**config.mk**
```make
export PLATFORM = asap7
export DESIGN_NAME = iu_prefetch_flat
export DESIGN_NICKNAME = d
export VERILOG_FILES = /design/src/rtl/iu_prefetch_if.sv /design/src/rtl/iu_prefetch.sv /design/src/flat_wrapper.sv
export SDC_FILE = /design/constraint.sdc
export NUM_CORES = 1
export LEC_CHECK = 0
export ABC_AREA = 0
export BUFFER_PORTS_ARGS = -buffer_cell BUFx2_ASAP7_75t_R
export CORE_MARGIN = 1
export CORE_UTILIZATION = 64
export CORNER = BC
export DETAILED_ROUTE_END_ITERATION = 8
export GPL_TIMING_DRIVEN = 0
export MAX_ROUTING_LAYER = M5
export PLACE_DENSITY_LB_ADDON = 0.08
export REMOVE_ABC_BUFFERS = 1
export SYNTH_ARGS = -nofsm -noshare
export SYNTH_HDL_FRONTEND = slang
export SYNTH_SLANG_ARGS = --single-unit
```
**constraint.sdc**
```tcl
# times in ps, capacitances in fF
create_clock -name clk -period 469 [get_ports clk]
set_input_delay 93.8 -clock clk [delete_from_list [all_inputs] [get_ports clk]]
set_output_delay 93.8 -clock clk [all_outputs]
set_load 5 [all_outputs]
```
**src/rtl/iu_prefetch_if.sv**
```systemverilog
// Bundles the BIU instruction port, the redirect input and the EXU issue port of the prefetch unit.
// The prefetch unit connects through the master modport.
interface iu_prefetch_if #(
    parameter int unsigned QDEPTH = 4
);
    localparam int unsigned CW = $clog2(QDEPTH) + 1;

    logic          fetch_req;
    logic [31:0]   fetch_addr;
    logic          fetch_rdy;
    logic [31:0]   fetch_data;
    logic          fetch_err;
    logic          redirect_valid;
    logic [31:0]   redirect_pc;
    logic          iss_valid;
    logic          iss_ready;
    logic [31:0]   iss_ins;
    logic [31:0]   iss_pc;
    logic [1:0]    iss_cause;
    logic          iss_mem;
    logic [CW-1:0] q_count;

    modport master (
        output fetch_req, fetch_addr,
        input  fetch_rdy, fetch_data, fetch_err,
        input  redirect_valid, redirect_pc,
        output iss_valid, iss_ins, iss_pc, iss_cause, iss_mem, q_count,
        input  iss_ready
    );

    modport slave (
        input  fetch_req, fetch_addr,
        output fetch_rdy, fetch_data, fetch_err,
        output redirect_valid, redirect_pc,
        input  iss_valid, iss_ins, iss_pc, iss_cause, iss_mem, q_count,
        output iss_ready
    );
endinterface

```
**src/rtl/iu_prefetch.sv**
```systemverilog
// Fetch/pre-decode front end: single-outstanding fetch, QDEPTH-entry prefetch queue,
// redirectable fetch PC, and pre-decoded cause/mem tags on every queued word.
module iu_prefetch #(
    parameter int unsigned QDEPTH   = 4,
    parameter logic [31:0] RESET_PC = 32'h0000_0000,
    parameter bit          HAS_MUL  = 1'b0
) (
    input logic           clk,
    input logic           rst,
    iu_prefetch_if.master pf
);
    localparam int unsigned   PW   = $clog2(QDEPTH);
    localparam int unsigned   CW   = PW + 1;
    localparam logic [CW-1:0] FULL = CW'(QDEPTH);

    localparam logic [6:0] OP_LUI    = 7'b0110111;
    localparam logic [6:0] OP_AUIPC  = 7'b0010111;
    localparam logic [6:0] OP_JAL    = 7'b1101111;
    localparam logic [6:0] OP_JALR   = 7'b1100111;
    localparam logic [6:0] OP_BRANCH = 7'b1100011;
    localparam logic [6:0] OP_LOAD   = 7'b0000011;
    localparam logic [6:0] OP_STORE  = 7'b0100011;
    localparam logic [6:0] OP_IMM    = 7'b0010011;
    localparam logic [6:0] OP_OP     = 7'b0110011;
    localparam logic [6:0] OP_MISC   = 7'b0001111;
    localparam logic [6:0] OP_SYSTEM = 7'b1110011;

    localparam logic [1:0] CAUSE_NONE    = 2'b00;
    localparam logic [1:0] CAUSE_MISAL   = 2'b01;
    localparam logic [1:0] CAUSE_FAULT   = 2'b10;
    localparam logic [1:0] CAUSE_ILLEGAL = 2'b11;

    typedef enum logic [1:0] {
        S_RUN   = 2'd0,
        S_MISAL = 2'd1,
        S_HALT  = 2'd2
    } state_t;

    typedef struct packed {
        logic [31:0] ins;
        logic [31:0] pc;
        logic [1:0]  cause;
        logic        mem;
    } entry_t;

    state_t        state_q, state_d;
    logic [31:0]   pc_q, pc_d;
    logic [CW-1:0] count_q, count_d;
    logic [PW-1:0] rd_ptr_q, rd_ptr_d;
    logic [PW-1:0] wr_ptr_q, wr_ptr_d;
    entry_t        slot_q [QDEPTH];

    logic   iss_valid;
    logic   pop;
    logic   pop_eff;
    logic   push;
    logic   fetch_req;
    logic   fetch_done;
    entry_t ent;
    entry_t head;

    function automatic logic is_legal(input logic [31:0] w);
        logic [6:0] op;
        logic [2:0] f3;
        logic [6:0] f7;
        op = w[6:0];
        f3 = w[14:12];
        f7 = w[31:25];
        is_legal = 1'b0;
        case (op)
            OP_LUI, OP_AUIPC, OP_JAL, OP_MISC: is_legal = 1'b1;
            OP_JALR:   is_legal = (f3 == 3'b000);
            OP_BRANCH: is_legal = !(f3 == 3'b010 || f3 == 3'b011);
            OP_LOAD:   is_legal = f3 inside {3'b000, 3'b001, 3'b010, 3'b100, 3'b101};
            OP_STORE:  is_legal = f3 inside {3'b000, 3'b001, 3'b010};
            OP_IMM: begin
                if (f3 == 3'b001)      is_legal = (f7 == 7'b0000000);
                else if (f3 == 3'b101) is_legal = (f7 == 7'b0000000 || f7 == 7'b0100000);
                else                   is_legal = 1'b1;
            end
            OP_OP: begin
                if (f7 == 7'b0000000)      is_legal = 1'b1;
                else if (f7 == 7'b0100000) is_legal = (f3 == 3'b000 || f3 == 3'b101);
                else if (f7 == 7'b0000001) is_legal = HAS_MUL;
                else                       is_legal = 1'b0;
            end
            OP_SYSTEM: is_legal = (f3 != 3'b100);
            default:   is_legal = 1'b0;
        endcase
    endfunction

    assign iss_valid = (count_q != '0);
    assign pop       = iss_valid & pf.iss_ready;
    // A pop frees a slot this cycle, so a full queue may still request.
    assign fetch_req  = !rst && (state_q == S_RUN) && ((count_q != FULL) || pop);
    assign fetch_done = fetch_req & pf.fetch_rdy;

    always_comb begin
        state_d   = state_q;
        pc_d      = pc_q;
        push      = 1'b0;
        pop_eff   = pop;
        ent.ins   = pf.fetch_data;
        ent.pc    = pc_q;
        ent.cause = CAUSE_NONE;
        ent.mem   = 1'b0;
        case (state_q)
            S_RUN: begin
                if (fetch_done) begin
                    push = 1'b1;
                    pc_d = pc_q + 32'd4;
                    if (pf.fetch_err) begin
                        ent.cause = CAUSE_FAULT;
                        state_d   = S_HALT;
                    end else begin
                        ent.cause = is_legal(pf.fetch_data) ? CAUSE_NONE : CAUSE_ILLEGAL;
                        ent.mem   = (pf.fetch_data[6:0] == OP_LOAD) ||
                                    (pf.fetch_data[6:0] == OP_STORE);
                    end
                end
            end
            S_MISAL: begin
                push      = 1'b1;
                ent.ins   = '0;
                ent.cause = CAUSE_MISAL;
                state_d   = S_HALT;
            end
            default: ;
        endcase
        // Redirect overrides any completing fetch and any pop.
        if (pf.redirect_valid) begin
            push    = 1'b0;
            pop_eff = 1'b0;
            pc_d    = pf.redirect_pc;
            state_d = (pf.redirect_pc[1:0] == 2'b00) ? S_RUN : S_MISAL;
        end
    end

    always_comb begin
        if (pf.redirect_valid) begin
            count_d  = '0;
            rd_ptr_d = '0;
            wr_ptr_d = '0;
        end else begin
            count_d  = count_q + CW'(push) - CW'(pop_eff);
            rd_ptr_d = rd_ptr_q + PW'(pop_eff);
            wr_ptr_d = wr_ptr_q + PW'(push);
        end
    end

    always_ff @(posedge clk) begin
        if (rst) begin
            state_q  <= S_RUN;
            pc_q     <= RESET_PC;
            count_q  <= '0;
            rd_ptr_q <= '0;
            wr_ptr_q <= '0;
        end else begin
            state_q  <= state_d;
            pc_q     <= pc_d;
            count_q  <= count_d;
            rd_ptr_q <= rd_ptr_d;
            wr_ptr_q <= wr_ptr_d;
        end
    end

    always_ff @(posedge clk) begin
        if (!rst && push) begin
            slot_q[wr_ptr_q] <= ent;
        end
    end

    // Storage is not reset; gating on iss_valid keeps the issue port zero when empty.
    assign head = slot_q[rd_ptr_q];

    assign pf.fetch_req  = fetch_req;
    assign pf.fetch_addr = pc_q;
    assign pf.iss_valid  = iss_valid;
    assign pf.iss_ins    = iss_valid ? head.ins   : 32'd0;
    assign pf.iss_pc     = iss_valid ? head.pc    : 32'd0;
    assign pf.iss_cause  = iss_valid ? head.cause : 2'b00;
    assign pf.iss_mem    = iss_valid ? head.mem   : 1'b0;
    assign pf.q_count    = count_q;
endmodule

```
**src/flat_wrapper.sv**
```systemverilog
// flat-port wrapper written by rule: the top's interface ports become plain ports
module iu_prefetch_flat 
#(
    parameter int unsigned QDEPTH   = 4,
    parameter logic [31:0] RESET_PC = 32'h0000_0000,
    parameter bit          HAS_MUL  = 1'b0
)
  (clk, rst, pf_fetch_req, pf_fetch_addr, pf_fetch_rdy, pf_fetch_data, pf_fetch_err, pf_redirect_valid, pf_redirect_pc, pf_iss_valid, pf_iss_ins, pf_iss_pc, pf_iss_cause, pf_iss_mem, pf_q_count, pf_iss_ready);
  iu_prefetch_if #(.QDEPTH(QDEPTH)) pf_i ();
  input logic clk;
  input logic rst;
  output wire logic [$bits(pf_i.fetch_req)-1:0] pf_fetch_req;
  output wire logic [$bits(pf_i.fetch_addr)-1:0] pf_fetch_addr;
  input wire logic [$bits(pf_i.fetch_rdy)-1:0] pf_fetch_rdy;
  input wire logic [$bits(pf_i.fetch_data)-1:0] pf_fetch_data;
  input wire logic [$bits(pf_i.fetch_err)-1:0] pf_fetch_err;
  input wire logic [$bits(pf_i.redirect_valid)-1:0] pf_redirect_valid;
  input wire logic [$bits(pf_i.redirect_pc)-1:0] pf_redirect_pc;
  output wire logic [$bits(pf_i.iss_valid)-1:0] pf_iss_valid;
  output wire logic [$bits(pf_i.iss_ins)-1:0] pf_iss_ins;
  output wire logic [$bits(pf_i.iss_pc)-1:0] pf_iss_pc;
  output wire logic [$bits(pf_i.iss_cause)-1:0] pf_iss_cause;
  output wire logic [$bits(pf_i.iss_mem)-1:0] pf_iss_mem;
  output wire logic [$bits(pf_i.q_count)-1:0] pf_q_count;
  input wire logic [$bits(pf_i.iss_ready)-1:0] pf_iss_ready;
  assign pf_fetch_req = pf_i.fetch_req;
  assign pf_fetch_addr = pf_i.fetch_addr;
  assign pf_i.fetch_rdy = pf_fetch_rdy;
  assign pf_i.fetch_data = pf_fetch_data;
  assign pf_i.fetch_err = pf_fetch_err;
  assign pf_i.redirect_valid = pf_redirect_valid;
  assign pf_i.redirect_pc = pf_redirect_pc;
  assign pf_iss_valid = pf_i.iss_valid;
  assign pf_iss_ins = pf_i.iss_ins;
  assign pf_iss_pc = pf_i.iss_pc;
  assign pf_iss_cause = pf_i.iss_cause;
  assign pf_iss_mem = pf_i.iss_mem;
  assign pf_q_count = pf_i.q_count;
  assign pf_i.iss_ready = pf_iss_ready;
  iu_prefetch #(.QDEPTH(QDEPTH), .RESET_PC(RESET_PC), .HAS_MUL(HAS_MUL)) u_core (.clk(clk), .rst(rst), .pf(pf_i));
endmodule
```
==> out/metrics.yaml, run 1 <==
status: "complete, no violations"
synth_cell_types: 32
antenna_left: 0
cp.depth: 8
syn_area_um2: 223.8
crit_path_end_kind: "register"
rows: 68
wl_m4_um: 464
cts_tree: "built"
fin_crit_sh_pct: 91.82
crit_type: "reg -> reg"
via_per_inst: 7.734
place_inst: 1988
dr.first_iter.drc_count: 336
ir_drop_mv: 3.349
hold_start: "pf_redirect_pc[5]"
die-area_um2: 428.5
clk_pin_slew_worst_paths_ps: 12
netlist_instances: 1832
dp_hpwl_mm: 2.967
fp.dieW_um: 20.70
utilization_pct: 71.16
p_leak_nw: 171.4
finalSetupViolCount: 0
finalSetupTns_ps: 0
critical_path_arrival_ps: 491
cts_inserted_buffers: 37
avgSynthCellArea_um2: 0.1222
seq_area_frac_synth_pct: 40.25
maxCapViolations: 0
clkLatencyLatePin_ps: 70
cts_sinks: 309
cp-start-kind: "register"
crit_start: "u_core.state_q[0]"
postCtsHoldBufs: 0
post-route-drc-count: 0
core_um2: 342.0
cts_htree_levels: 2
drt_wl_total_mm: 4.589
postCtsSetupBuffers: 0
clockRootBuffer: "BUFx4"
dr.pass1.iters: 4
final.setup.worst_slack_ps: 38.38
hold_class: "in -> reg"
finalHoldWorstSlack_ps: 38.29
wl_per_cell_um: 2.236
fillers: 1853
whs_path_depth: 3
clock_path_buffers: 3
drive_above_1_share_pct: 39.51
max_freq_ghz: 2.322
slowest_stage: "NAND2x1"
cp_max_fo: 41
final_nets: 1962
flow.area_growth_from_synthesis_pct: 8.735
skew_ps: 4.246
power.density_nw_per_um2: 11870
cts-resized-gates: 0
min_period_ps: 430.6
grtUsageTotal_pct: 16.45
antenna_cells: 0
drt-m2-wl_mm: 1.765
r2r-start: "u_core.state_q[0]"
path_common_cell: "BUFx10"
vias: 15870
stdcell_count: 2052
cp_top_family: "simple AND/OR/NAND/NOR gates"
max_stage_delay_ps: 88
tightestPinTransition_ps: 234.2
yosysWarnings: 1
hold_violations: 0
cp_num_buf_inv: 4
reg2reg_depth: 8
grt_first_pass_wirelength_mm: 7.201
port_buffers: 173
slew_viol_final: 0
yosys_register_bits: 309
rsz0062_at_grt: "no"
path_cells: "INVx1 -> NAND2x1 -> OAI21x1 -> BUFx10 -> BUFx10 -> NAND2x2 -> BUFx16f -> OA21x2"
die_h_um: 20.70
ios: 174
grt.overflow.total: 0
start_util_pct: 65.44
wl_m3_mm: 2.199
grt_max_degree: 67
grt_pass1_vias: 14550
slew-limit-headroom_pct: 26.81
crit_required_ps: 529
gp_congestion: 0.5804
place_ws_ps: 26.93
-- worst reg2reg max path: stages, from the launching register on --
cell and delay [ps]:
DFFHQNx1 45, INVx1 14, NAND2x1 88, OAI21x1 89, BUFx10 44, BUFx10 29
NAND2x2 48, BUFx16f 35, OA21x2 30
-- sequential cells by signal, indices dropped and copies added (netlist names) --
| name | count |
|---|---|
| u_core.slot_q | 268 |
| u_core.wr_ptr_q | 2 |
| u_core.rd_ptr_q | 2 |
| u_core.pf.fetch_addr | 32 |
| u_core.pf.q_count | 3 |
| u_core.state_q | 2 |
-- layer usage --
| layer | track usage [%] | up-vias | share of wire (%) |
|---|---|---|---|
| M7 | - | - | 0 |
| M6 | - | 0 | 0 |
| M5 | 3.026 | 0 | 3.5 |
| M4 | 2.325 | 174 | 10 |
| M3 | 25.59 | 956 | 48 |
| M2 | 30.52 | 8571 | 38 |
| M1 | - | 6170 | - |
-- power breakdown --
| group | switching (mW) | internal [mW] |
|---|---|---|
| combinational | 0.280 | 0.392 |
| clock | 0.353 | 0.457 |
| sequential | 0.136 | 1.27 |
| total | 0.770 | 2.12 |
-- cells in the mapped netlist --
| master | count | share of area (%) |
|---|---|---|
| BUFx3 | 2 | 0.078 |
| BUFx2 | 172 | 5.6 |
| AND2x2 | 96 | 3.8 |
| AND3x1 | 56 | 2.2 |
| NOR2x1 | 80 | 3.1 |
| AO221x1 | 2 | 0.13 |
| OA211x2 | 141 | 7.3 |
| AO32x1 | 6 | 0.31 |
| FAx1 | 1 | 0.091 |
| NAND3x1 | 1 | 0.072 |
| OR4x1 | 12 | 0.55 |
| INVx3 | 1 | 0.033 |
| NOR3x1 | 3 | 0.21 |
| AOI211x1 | 2 | 0.16 |
| OA21x2 | 220 | 10 |
| OR3x1 | 32 | 1.3 |
| AND4x1 | 7 | 0.32 |
| OAI21x1 | 13 | 0.68 |
| AND5x1 | 2 | 0.10 |
| INVx1 | 189 | 3.7 |
| AO21x1 | 184 | 7.2 |
| DFFHQNx1 | 309 | 40 |
| BUFx6f | 1 | 0.065 |
| OR5x2 | 1 | 0.059 |
| AOI21x1 | 8 | 0.42 |
| OA31x2 | 1 | 0.098 |
| NAND2x1 | 253 | 9.9 |
| XNOR2x2 | 20 | 1.4 |
| OR5x1 | 5 | 0.26 |
| AO22x1 | 4 | 0.23 |
| AO211x2 | 1 | 0.10 |
| OR2x2 | 7 | 0.27 |
-- final timing paths --
check / to / slack [ps]
worst max-delay path: u_core.slot_q[3][10] / 38
worst min-delay path: u_core.pf.fetch_addr[5] / 38
worst max register to register: u_core.slot_q[3][10] / 38
worst min register to register: u_core.slot_q[3][43] / 45
-- final cells by class --
| type | count | area (um^2) | share of cell area, % |
|---|---|---|---|
| clock buffer | 63 | 8.835 | 3.630 |
| multi-input combinational | 1158 | 112.8 | 46.36 |
| tap | 136 | 3.966 | 1.629 |
| sequential | 309 | 90.15 | 37.04 |
| timing repair buffer | 195 | 19.17 | 7.877 |
| clock inverter | 1 | 0.07290 | 0.02995 |
| inverter | 190 | 8.369 | 3.438 |
-- stage by stage --
stage | total power [mW] | area, um^2
after floorplan | 2.002 | 211.0
after global placement | 2.104 | 227.6
after global routing | 2.960 | 243.4
final | 2.889 | 243.4
after detailed placement | 2.103 | 234.5
after CTS | 2.892 | 243.4
-- placed cells by master, fill, tap and decap left out, types with 2 or more instances in the layout --
cell type  instances
AND2x2            96
AND3x1            56
AND4x1             5
AND4x2             2
AND5x1             2
AO21x1           183
AO221x1            2
AO22x1             4
AO32x1             6
AOI211x1           2
AOI21x1            8
BUFx10             2
BUFx12             3
BUFx16f           18
BUFx2            188
BUFx4              5
BUFx4f             7
BUFx8             34
DFFHQNx1         307
INVx1            187
INVx2              2
INVx3              2
NAND2x1          251
NAND2x2            2
NOR2x1            80
NOR3x1             3
OA211x2          141
OA21x2           220
OAI21x1           13
OR2x2              7
OR3x1             32
OR4x1             12
OR5x1              5
XNOR2x2           20
-- logic make-up (layout without fill, tap and decap cells) --
family                     count (synthesis)  count (layout)  synth area share [%]
xor gates and xnor gates                  20              20                 1.433
DFF                                      309             309                 40.25
and+or+nand+nor                          555             555                 22.05
AOI/OAI and AO/OA                        582             582                 26.70
adders and majority gates                  1               1               0.09119
buffers and inverters                    365             449                 9.470
No activity file was read; power rests on OpenSTA's default activity.
==> inputs of run 2 (changes only) <==
RECOVER_POWER = 50   (was not set)
==> run 2 against run 1 <==
Via count increased by 0.11%. Clock power about the same. First-iteration DRC count decreased by 3.3%. Combinational power about the same. Global-route usage unchanged. Sequential share of layout area increased by 0.24 points. Cell count unchanged. Wire length decreased by 0.31%. Sequential power about the same. Worst hold slack improved by 0.69 ps. Count of clock-buffer cells in the layout unchanged. Power about the same. Critical path type unchanged. Largest power group unchanged. Highest routed layer unchanged.
==> out/metrics.yaml, run 2 (synthesis results as in run 1) <==
power.density_nw_per_um2: 11930
dr.first_iter.drc_count: 325
reg2reg_to: "u_core.slot_q[3][4]"
status: "complete, no violations"
fin_area_um2: 241.9
stdcell_count: 2052
antenna_left: 0
final_common_cell: "DFFHQNx1"
ir_drop_mv: 3.344
die_h_um: 20.70
crit_start: "u_core.state_q[0]"
slew-limit-headroom_pct: 26.97
slew_viol_final: 0
maxCapViolations: 0
die-area_um2: 428.5
finalHoldWorstSlack_ps: 38.98
postCtsSetupBuffers: 0
grtUsageTotal_pct: 16.45
max_freq_ghz: 2.294
crit_path_end_kind: "register"
endpoint: "u_core.slot_q[3][4]"
cts_inserted_buffers: 37
drt-m2-wl_mm: 1.771
crit_required_ps: 529
fp.dieW_um: 20.70
via_per_inst: 7.743
hold_class: "in -> reg"
power_mw: 2.886
rows: 68
largest_reg_flops: 268
grt_max_degree: 67
placed_cell_area_um2: 234.5
cts-resized-gates: 0
finalSetupViolCount: 0
mostFrequentLayoutCells: "DFFHQNx1 (307), NAND2x1 (252), OA21x2 (220)"
drive_above_1_share_pct: 39.20
rsz0062_at_grt: "no"
top_register: "u_core.slot_q"
path_cells: "INVx1 -> NAND2x1 -> OAI21x1 -> BUFx2 -> BUFx10 -> NAND2x2 -> BUFx16f -> OA21x2"
seq_area_um2: 90.15
crit_type: "reg -> reg"
drt_wl_total_mm: 4.575
wl_per_cell_um: 2.230
final.setup.worst_slack_ps: 33.10
cp_num_buf_inv: 4
r2r-start: "u_core.state_q[0]"
cp-start-kind: "register"
skew_ps: 4.287
fin_crit_sh_pct: 92.94
place_ws_ps: 26.93
flow.area_growth_from_synthesis_pct: 8.044
antenna_cells: 0
cts_tree: "built"
grt_pass1_vias: 14550
critical_path_arrival_ps: 496
cp_top_family: "simple AND/OR/NAND/NOR gates"
fillers: 1866
p_leak_nw: 168.9
postCtsHoldBufs: 0
max_stage_delay_ps: 87
clk_pin_slew_worst_paths_ps: 12
gp_congestion: 0.5804
slowest_stage: "NAND2x1"
tightestPinTransition_ps: 233.7
wl_m4_um: 455
vias: 15890
clock_path_buffers: 3
post-route-drc-count: 0
ios: 174
cts_htree_levels: 2
start_util_pct: 65.44
cts_sinks: 309
wl_m3_mm: 2.189
grt_first_pass_wirelength_mm: 7.201
core_um2: 342.0
min_period_ps: 435.9
multi_input_area_um2: 112.6
dp_hpwl_mm: 2.967
final_nets: 1962
cp_max_fo: 41
hold_violations: 0
port_buffers: 173
cp.depth: 8
dr.pass1.iters: 4
grt.overflow.total: 0
place_inst: 1988
clockRootBuffer: "BUFx4"
reg2reg_depth: 8
r2r_setup_slack_ps: 33
clkLatencyLatePin_ps: 70
[run 2: routing by layer]
| metal | global-route usage, % | part of all wire, % | vias to the layer above |
|---|---|---|---|
| M6 | - | 0 | 0 |
| M7 | - | 0 | - |
| M1 | - | - | 6171 |
| M3 | 25.59 | 48 | 937 |
| M4 | 2.325 | 9.9 | 165 |
| M2 | 30.52 | 39 | 8616 |
| M5 | 3.026 | 3.5 | 0 |
[run 2: worst min-delay path by stage]
stage | startpoint | to | slack (ps) | depth (start not counted)
finish | pf_redirect_pc[6] | u_core.pf.fetch_addr[6] | 39 | 2
global route | pf_redirect_pc[20] | u_core.pf.fetch_addr[20] | 35 | 3
CTS | pf_redirect_pc[5] | u_core.pf.fetch_addr[5] | 36 | 3
detailed placement | u_core.slot_q[2][0] | u_core.slot_q[2][0] | 44 | 2
global placement | u_core.slot_q[3][56] | u_core.slot_q[3][56] | 44 | 2
floorplan | u_core.slot_q[3][0] | u_core.slot_q[3][0] | 43 | 2
[run 2: where the power goes]
group | switching (mW) | internal [mW]
registers | 0.136 | 1.27
clock network | 0.353 | 0.457
logic | 0.280 | 0.391
[run 2: metrics by stage]
step | setup TNS [ps] | util (%)
2_1_floorplan | -38193 | -
3_3_place_gp | -90629 | 66.53
3_5_place_dp | 0 | 68.55
4_1_cts | 0 | 71.16
5_1_grt | 0 | 70.71
6_report | 0 | 70.71
[run 2: cell type report]
| class | instances | share of cell area (%) |
|---|---|---|
| multi-input combinational | 1158 | 46.56 |
| sequential | 309 | 37.27 |
| timing repair buffer | 195 | 7.397 |
| clock buffer | 63 | 3.653 |
| inverter | 190 | 3.448 |
| tap | 136 | 1.640 |
| clock inverter | 1 | 0.03014 |
==> inputs of run 3 (changes only) <==
ABC_AREA = 1   (was 0)
CELL_PAD_IN_SITES_DETAIL_PLACEMENT = 1   (was not set)
CELL_PAD_IN_SITES_GLOBAL_PLACEMENT = 2   (was not set)
CORE_UTILIZATION = 42   (was 64)
==> run 3 against run 2 <==
Combinational power down 11%. Critical endpoint is now u_core.slot_q[0][51]. Wire length up 33%. Design area up 3.3%. Largest cell class unchanged. Critical path type is now in -> reg. Cell count down 0.83%. Worst setup slack worse by 17 ps. Worst hold slack worse by 3.5 ps. Clock power up 6.6%.
==> out/metrics.yaml, run 3 <==
rsz0062_at_grt: "no"
crit_start: "rst"
placed_cell_area_um2: 241.5
rows: 86
synth_cell_types: 27
start_util_pct: 42.58
core_um2: 544.2
dr.first_iter.drc_count: 231
clk_pin_slew_worst_paths_ps: 21
ios: 174
yosysWarnings: 1
cts_tree: "built"
grt.overflow.total: 0
finalSetupTns_ps: 0
grt_max_degree: 63
die_h_um: 25.49
ir_drop_mv: 3.236
r2r_setup_slack_ps: 24
largest_reg_flops: 268
dr.pass1.iters: 3
via_per_inst: 8.027
antenna_left: 0
final_nets: 1921
tightestPinTransition_ps: 207.7
yosys_register_bits: 309
mostFrequentLayoutCells: "AO21x1 (486), DFFHQNx1 (306), BUFx2 (177)"
antenna_cells: 0
top_register: "u_core.slot_q"
ys_async_sr_fraction_pct: 0
place_ws_ps: -243.5
cts_htree_levels: 1
utilization_pct: 45.91
fin_crit_sh_pct: 96.62
cp-start-kind: "input port"
max_freq_ghz: 2.207
final_common_cell: "AO21x1"
gp_congestion: 0.5706
clkLatencyLatePin_ps: 69
crit_path_end_kind: "register"
fp.dieW_um: 25.49
crit_required_ps: 524
r2r-start: "u_core.wr_ptr_q[1]"
power.density_nw_per_um2: 11220
hold_start: "u_core.slot_q[2][59]"
seqPwrFrac_pct: 47.9
clock_path_buffers: 3
seq_area_frac_synth_pct: 38.89
flow.area_growth_from_synthesis_pct: 7.827
slew_viol_final: 0
drive_above_1_share_pct: 17.39
synth_top_cell_area_share_pct: 38.89
yosysMostFrequentCell: "AO21x1"
cp_max_fo: 27
die-area_um2: 649.6
avgSynthCellArea_um2: 0.1263
endpoint: "u_core.slot_q[0][51]"
finalSetupViolCount: 0
post-route-drc-count: 0
synth_commonest_cells: "AO21x1 (486), DFFHQNx1 (309), BUFx2 (189)"
clkPwrFrac_pct: 30.7
hold_class: "reg -> reg"
dp_hpwl_mm: 3.730
crit_type: "in -> reg"
p_leak_nw: 158.7
fin_area_um2: 249.9
power_frac_comb_pct: 21.4
port_buffers: 173
cts_sinks: 309
min_period_ps: 453.1
power_mw: 2.804
wl_per_cell_um: 2.980
synthTopCellsByArea: "DFFHQNx1 (39%), AO21x1 (18%), AOI21x1 (8.4%)"
netlist_instances: 1835
drt_wl_total_mm: 6.065
final.setup.worst_slack_ps: 15.86
clockRootBuffer: "BUFx8"
grt_pass1_vias: 15660
synth_flop_cell: "DFFHQNx1"
p_sw_uw: 814.5
vias: 16330
skew_ps: 7.729
status: "complete, no violations"
synth_top_area_cell: "DFFHQNx1"
syn_area_um2: 231.7
maxCapViolations: 0
grt_first_pass_wirelength_mm: 8.951
grtUsageTotal_pct: 14.25
reg2reg_depth: 6
slew-limit-headroom_pct: 35.08
cts_inserted_buffers: 19
critical_path_arrival_ps: 508
reg2reg_to: "u_core.slot_q[1][65]"
postCtsHoldBufs: 0
netSwitchingFraction_pct: 29.05
internal-power_mw: 1.989
hold_violations: 0
-- run 3: cell families (layout without fill, tap and decap cells) --
family	Yosys count	after routing	synth area share (%)
flops	309	309	38.89
fa+ha+maj	1	1	0.08809
xor+xnor	8	8	0.5537
simple gates	390	392	15.49
compound gates	853	853	36.95
buf+inv	274	300	8.035
-- run 3: what timing repair did --
action,4_1_cts,5_1_grt
gates cloned,1,1
endpoints found under the setup margin,164,74
pin swaps,1,2
setup buffers,0,3
resized for setup,4,0
-- run 3: worst min path at each step --
stage / endpoint / slack, ps / cells after the start
6_report: u_core.slot_q[2][59] / 35 / 1
5_1_grt: u_core.pf.fetch_addr[7] / 34 / 3
4_1_cts: u_core.pf.fetch_addr[7] / 34 / 3
3_5_place_dp: u_core.slot_q[0][66] / 36 / 1
3_3_place_gp: u_core.slot_q[2][54] / 35 / 1
2_1_floorplan: u_core.slot_q[0][66] / 34 / 1
-- run 3: layer usage --
layer | GRT usage (%) | wire length, um | share of wire [%]
M5 | 1.363 | 108 | 1.8
M4 | 1.959 | 366 | 6.0
M6 | - | 0 | 0
M7 | - | 0 | 0
M3 | 23.13 | 2988 | 49
M2 | 26.40 | 2601 | 43
-- run 3: metrics by stage --
| step | instances | hold WS (ps) |
|---|---|---|
| finish | 2035 | 35.49 |
| global route | 2035 | 34.40 |
| CTS | 2031 | 34.01 |
| detailed placement | 1996 | 35.57 |
| global placement | 1972 | 35.09 |
| floorplan | 1627 | 34.34 |
-- run 3: power by group through the flow --
stage          Sequential, mW  Clock [mW]  Combinational (mW)
5_1_grt                  1.35       0.898               0.629
4_1_cts                  1.34       0.870               0.604
6_report                 1.34       0.862               0.600
3_5_place_dp             1.38           0               0.602
2_1_floorplan            1.37           0               0.507
3_3_place_gp             1.38           0               0.617
-- run 3: final cells by class --
class / instances / area [um^2]
fill: 3433 / 294.3
multi-input combinational: 1254 / 123.2
sequential: 309 / 90.16
timing repair buffer: 200 / 19.90
clock buffer: 28 / 7.523
tap: 172 / 5.016
inverter: 66 / 3.062
clock inverter: 6 / 0.9477
-- run 3: critical path, stage by stage --
cell and delay [ps]:
BUFx2 49, NOR2x1 27, AND2x2 22, NAND2x1 49, AOI21x1 50, BUFx12 40, BUFx12f 19, NAND2x2 37
BUFx16f 32, BUFx16f 19, NOR2x1 17, AOI21x1 11
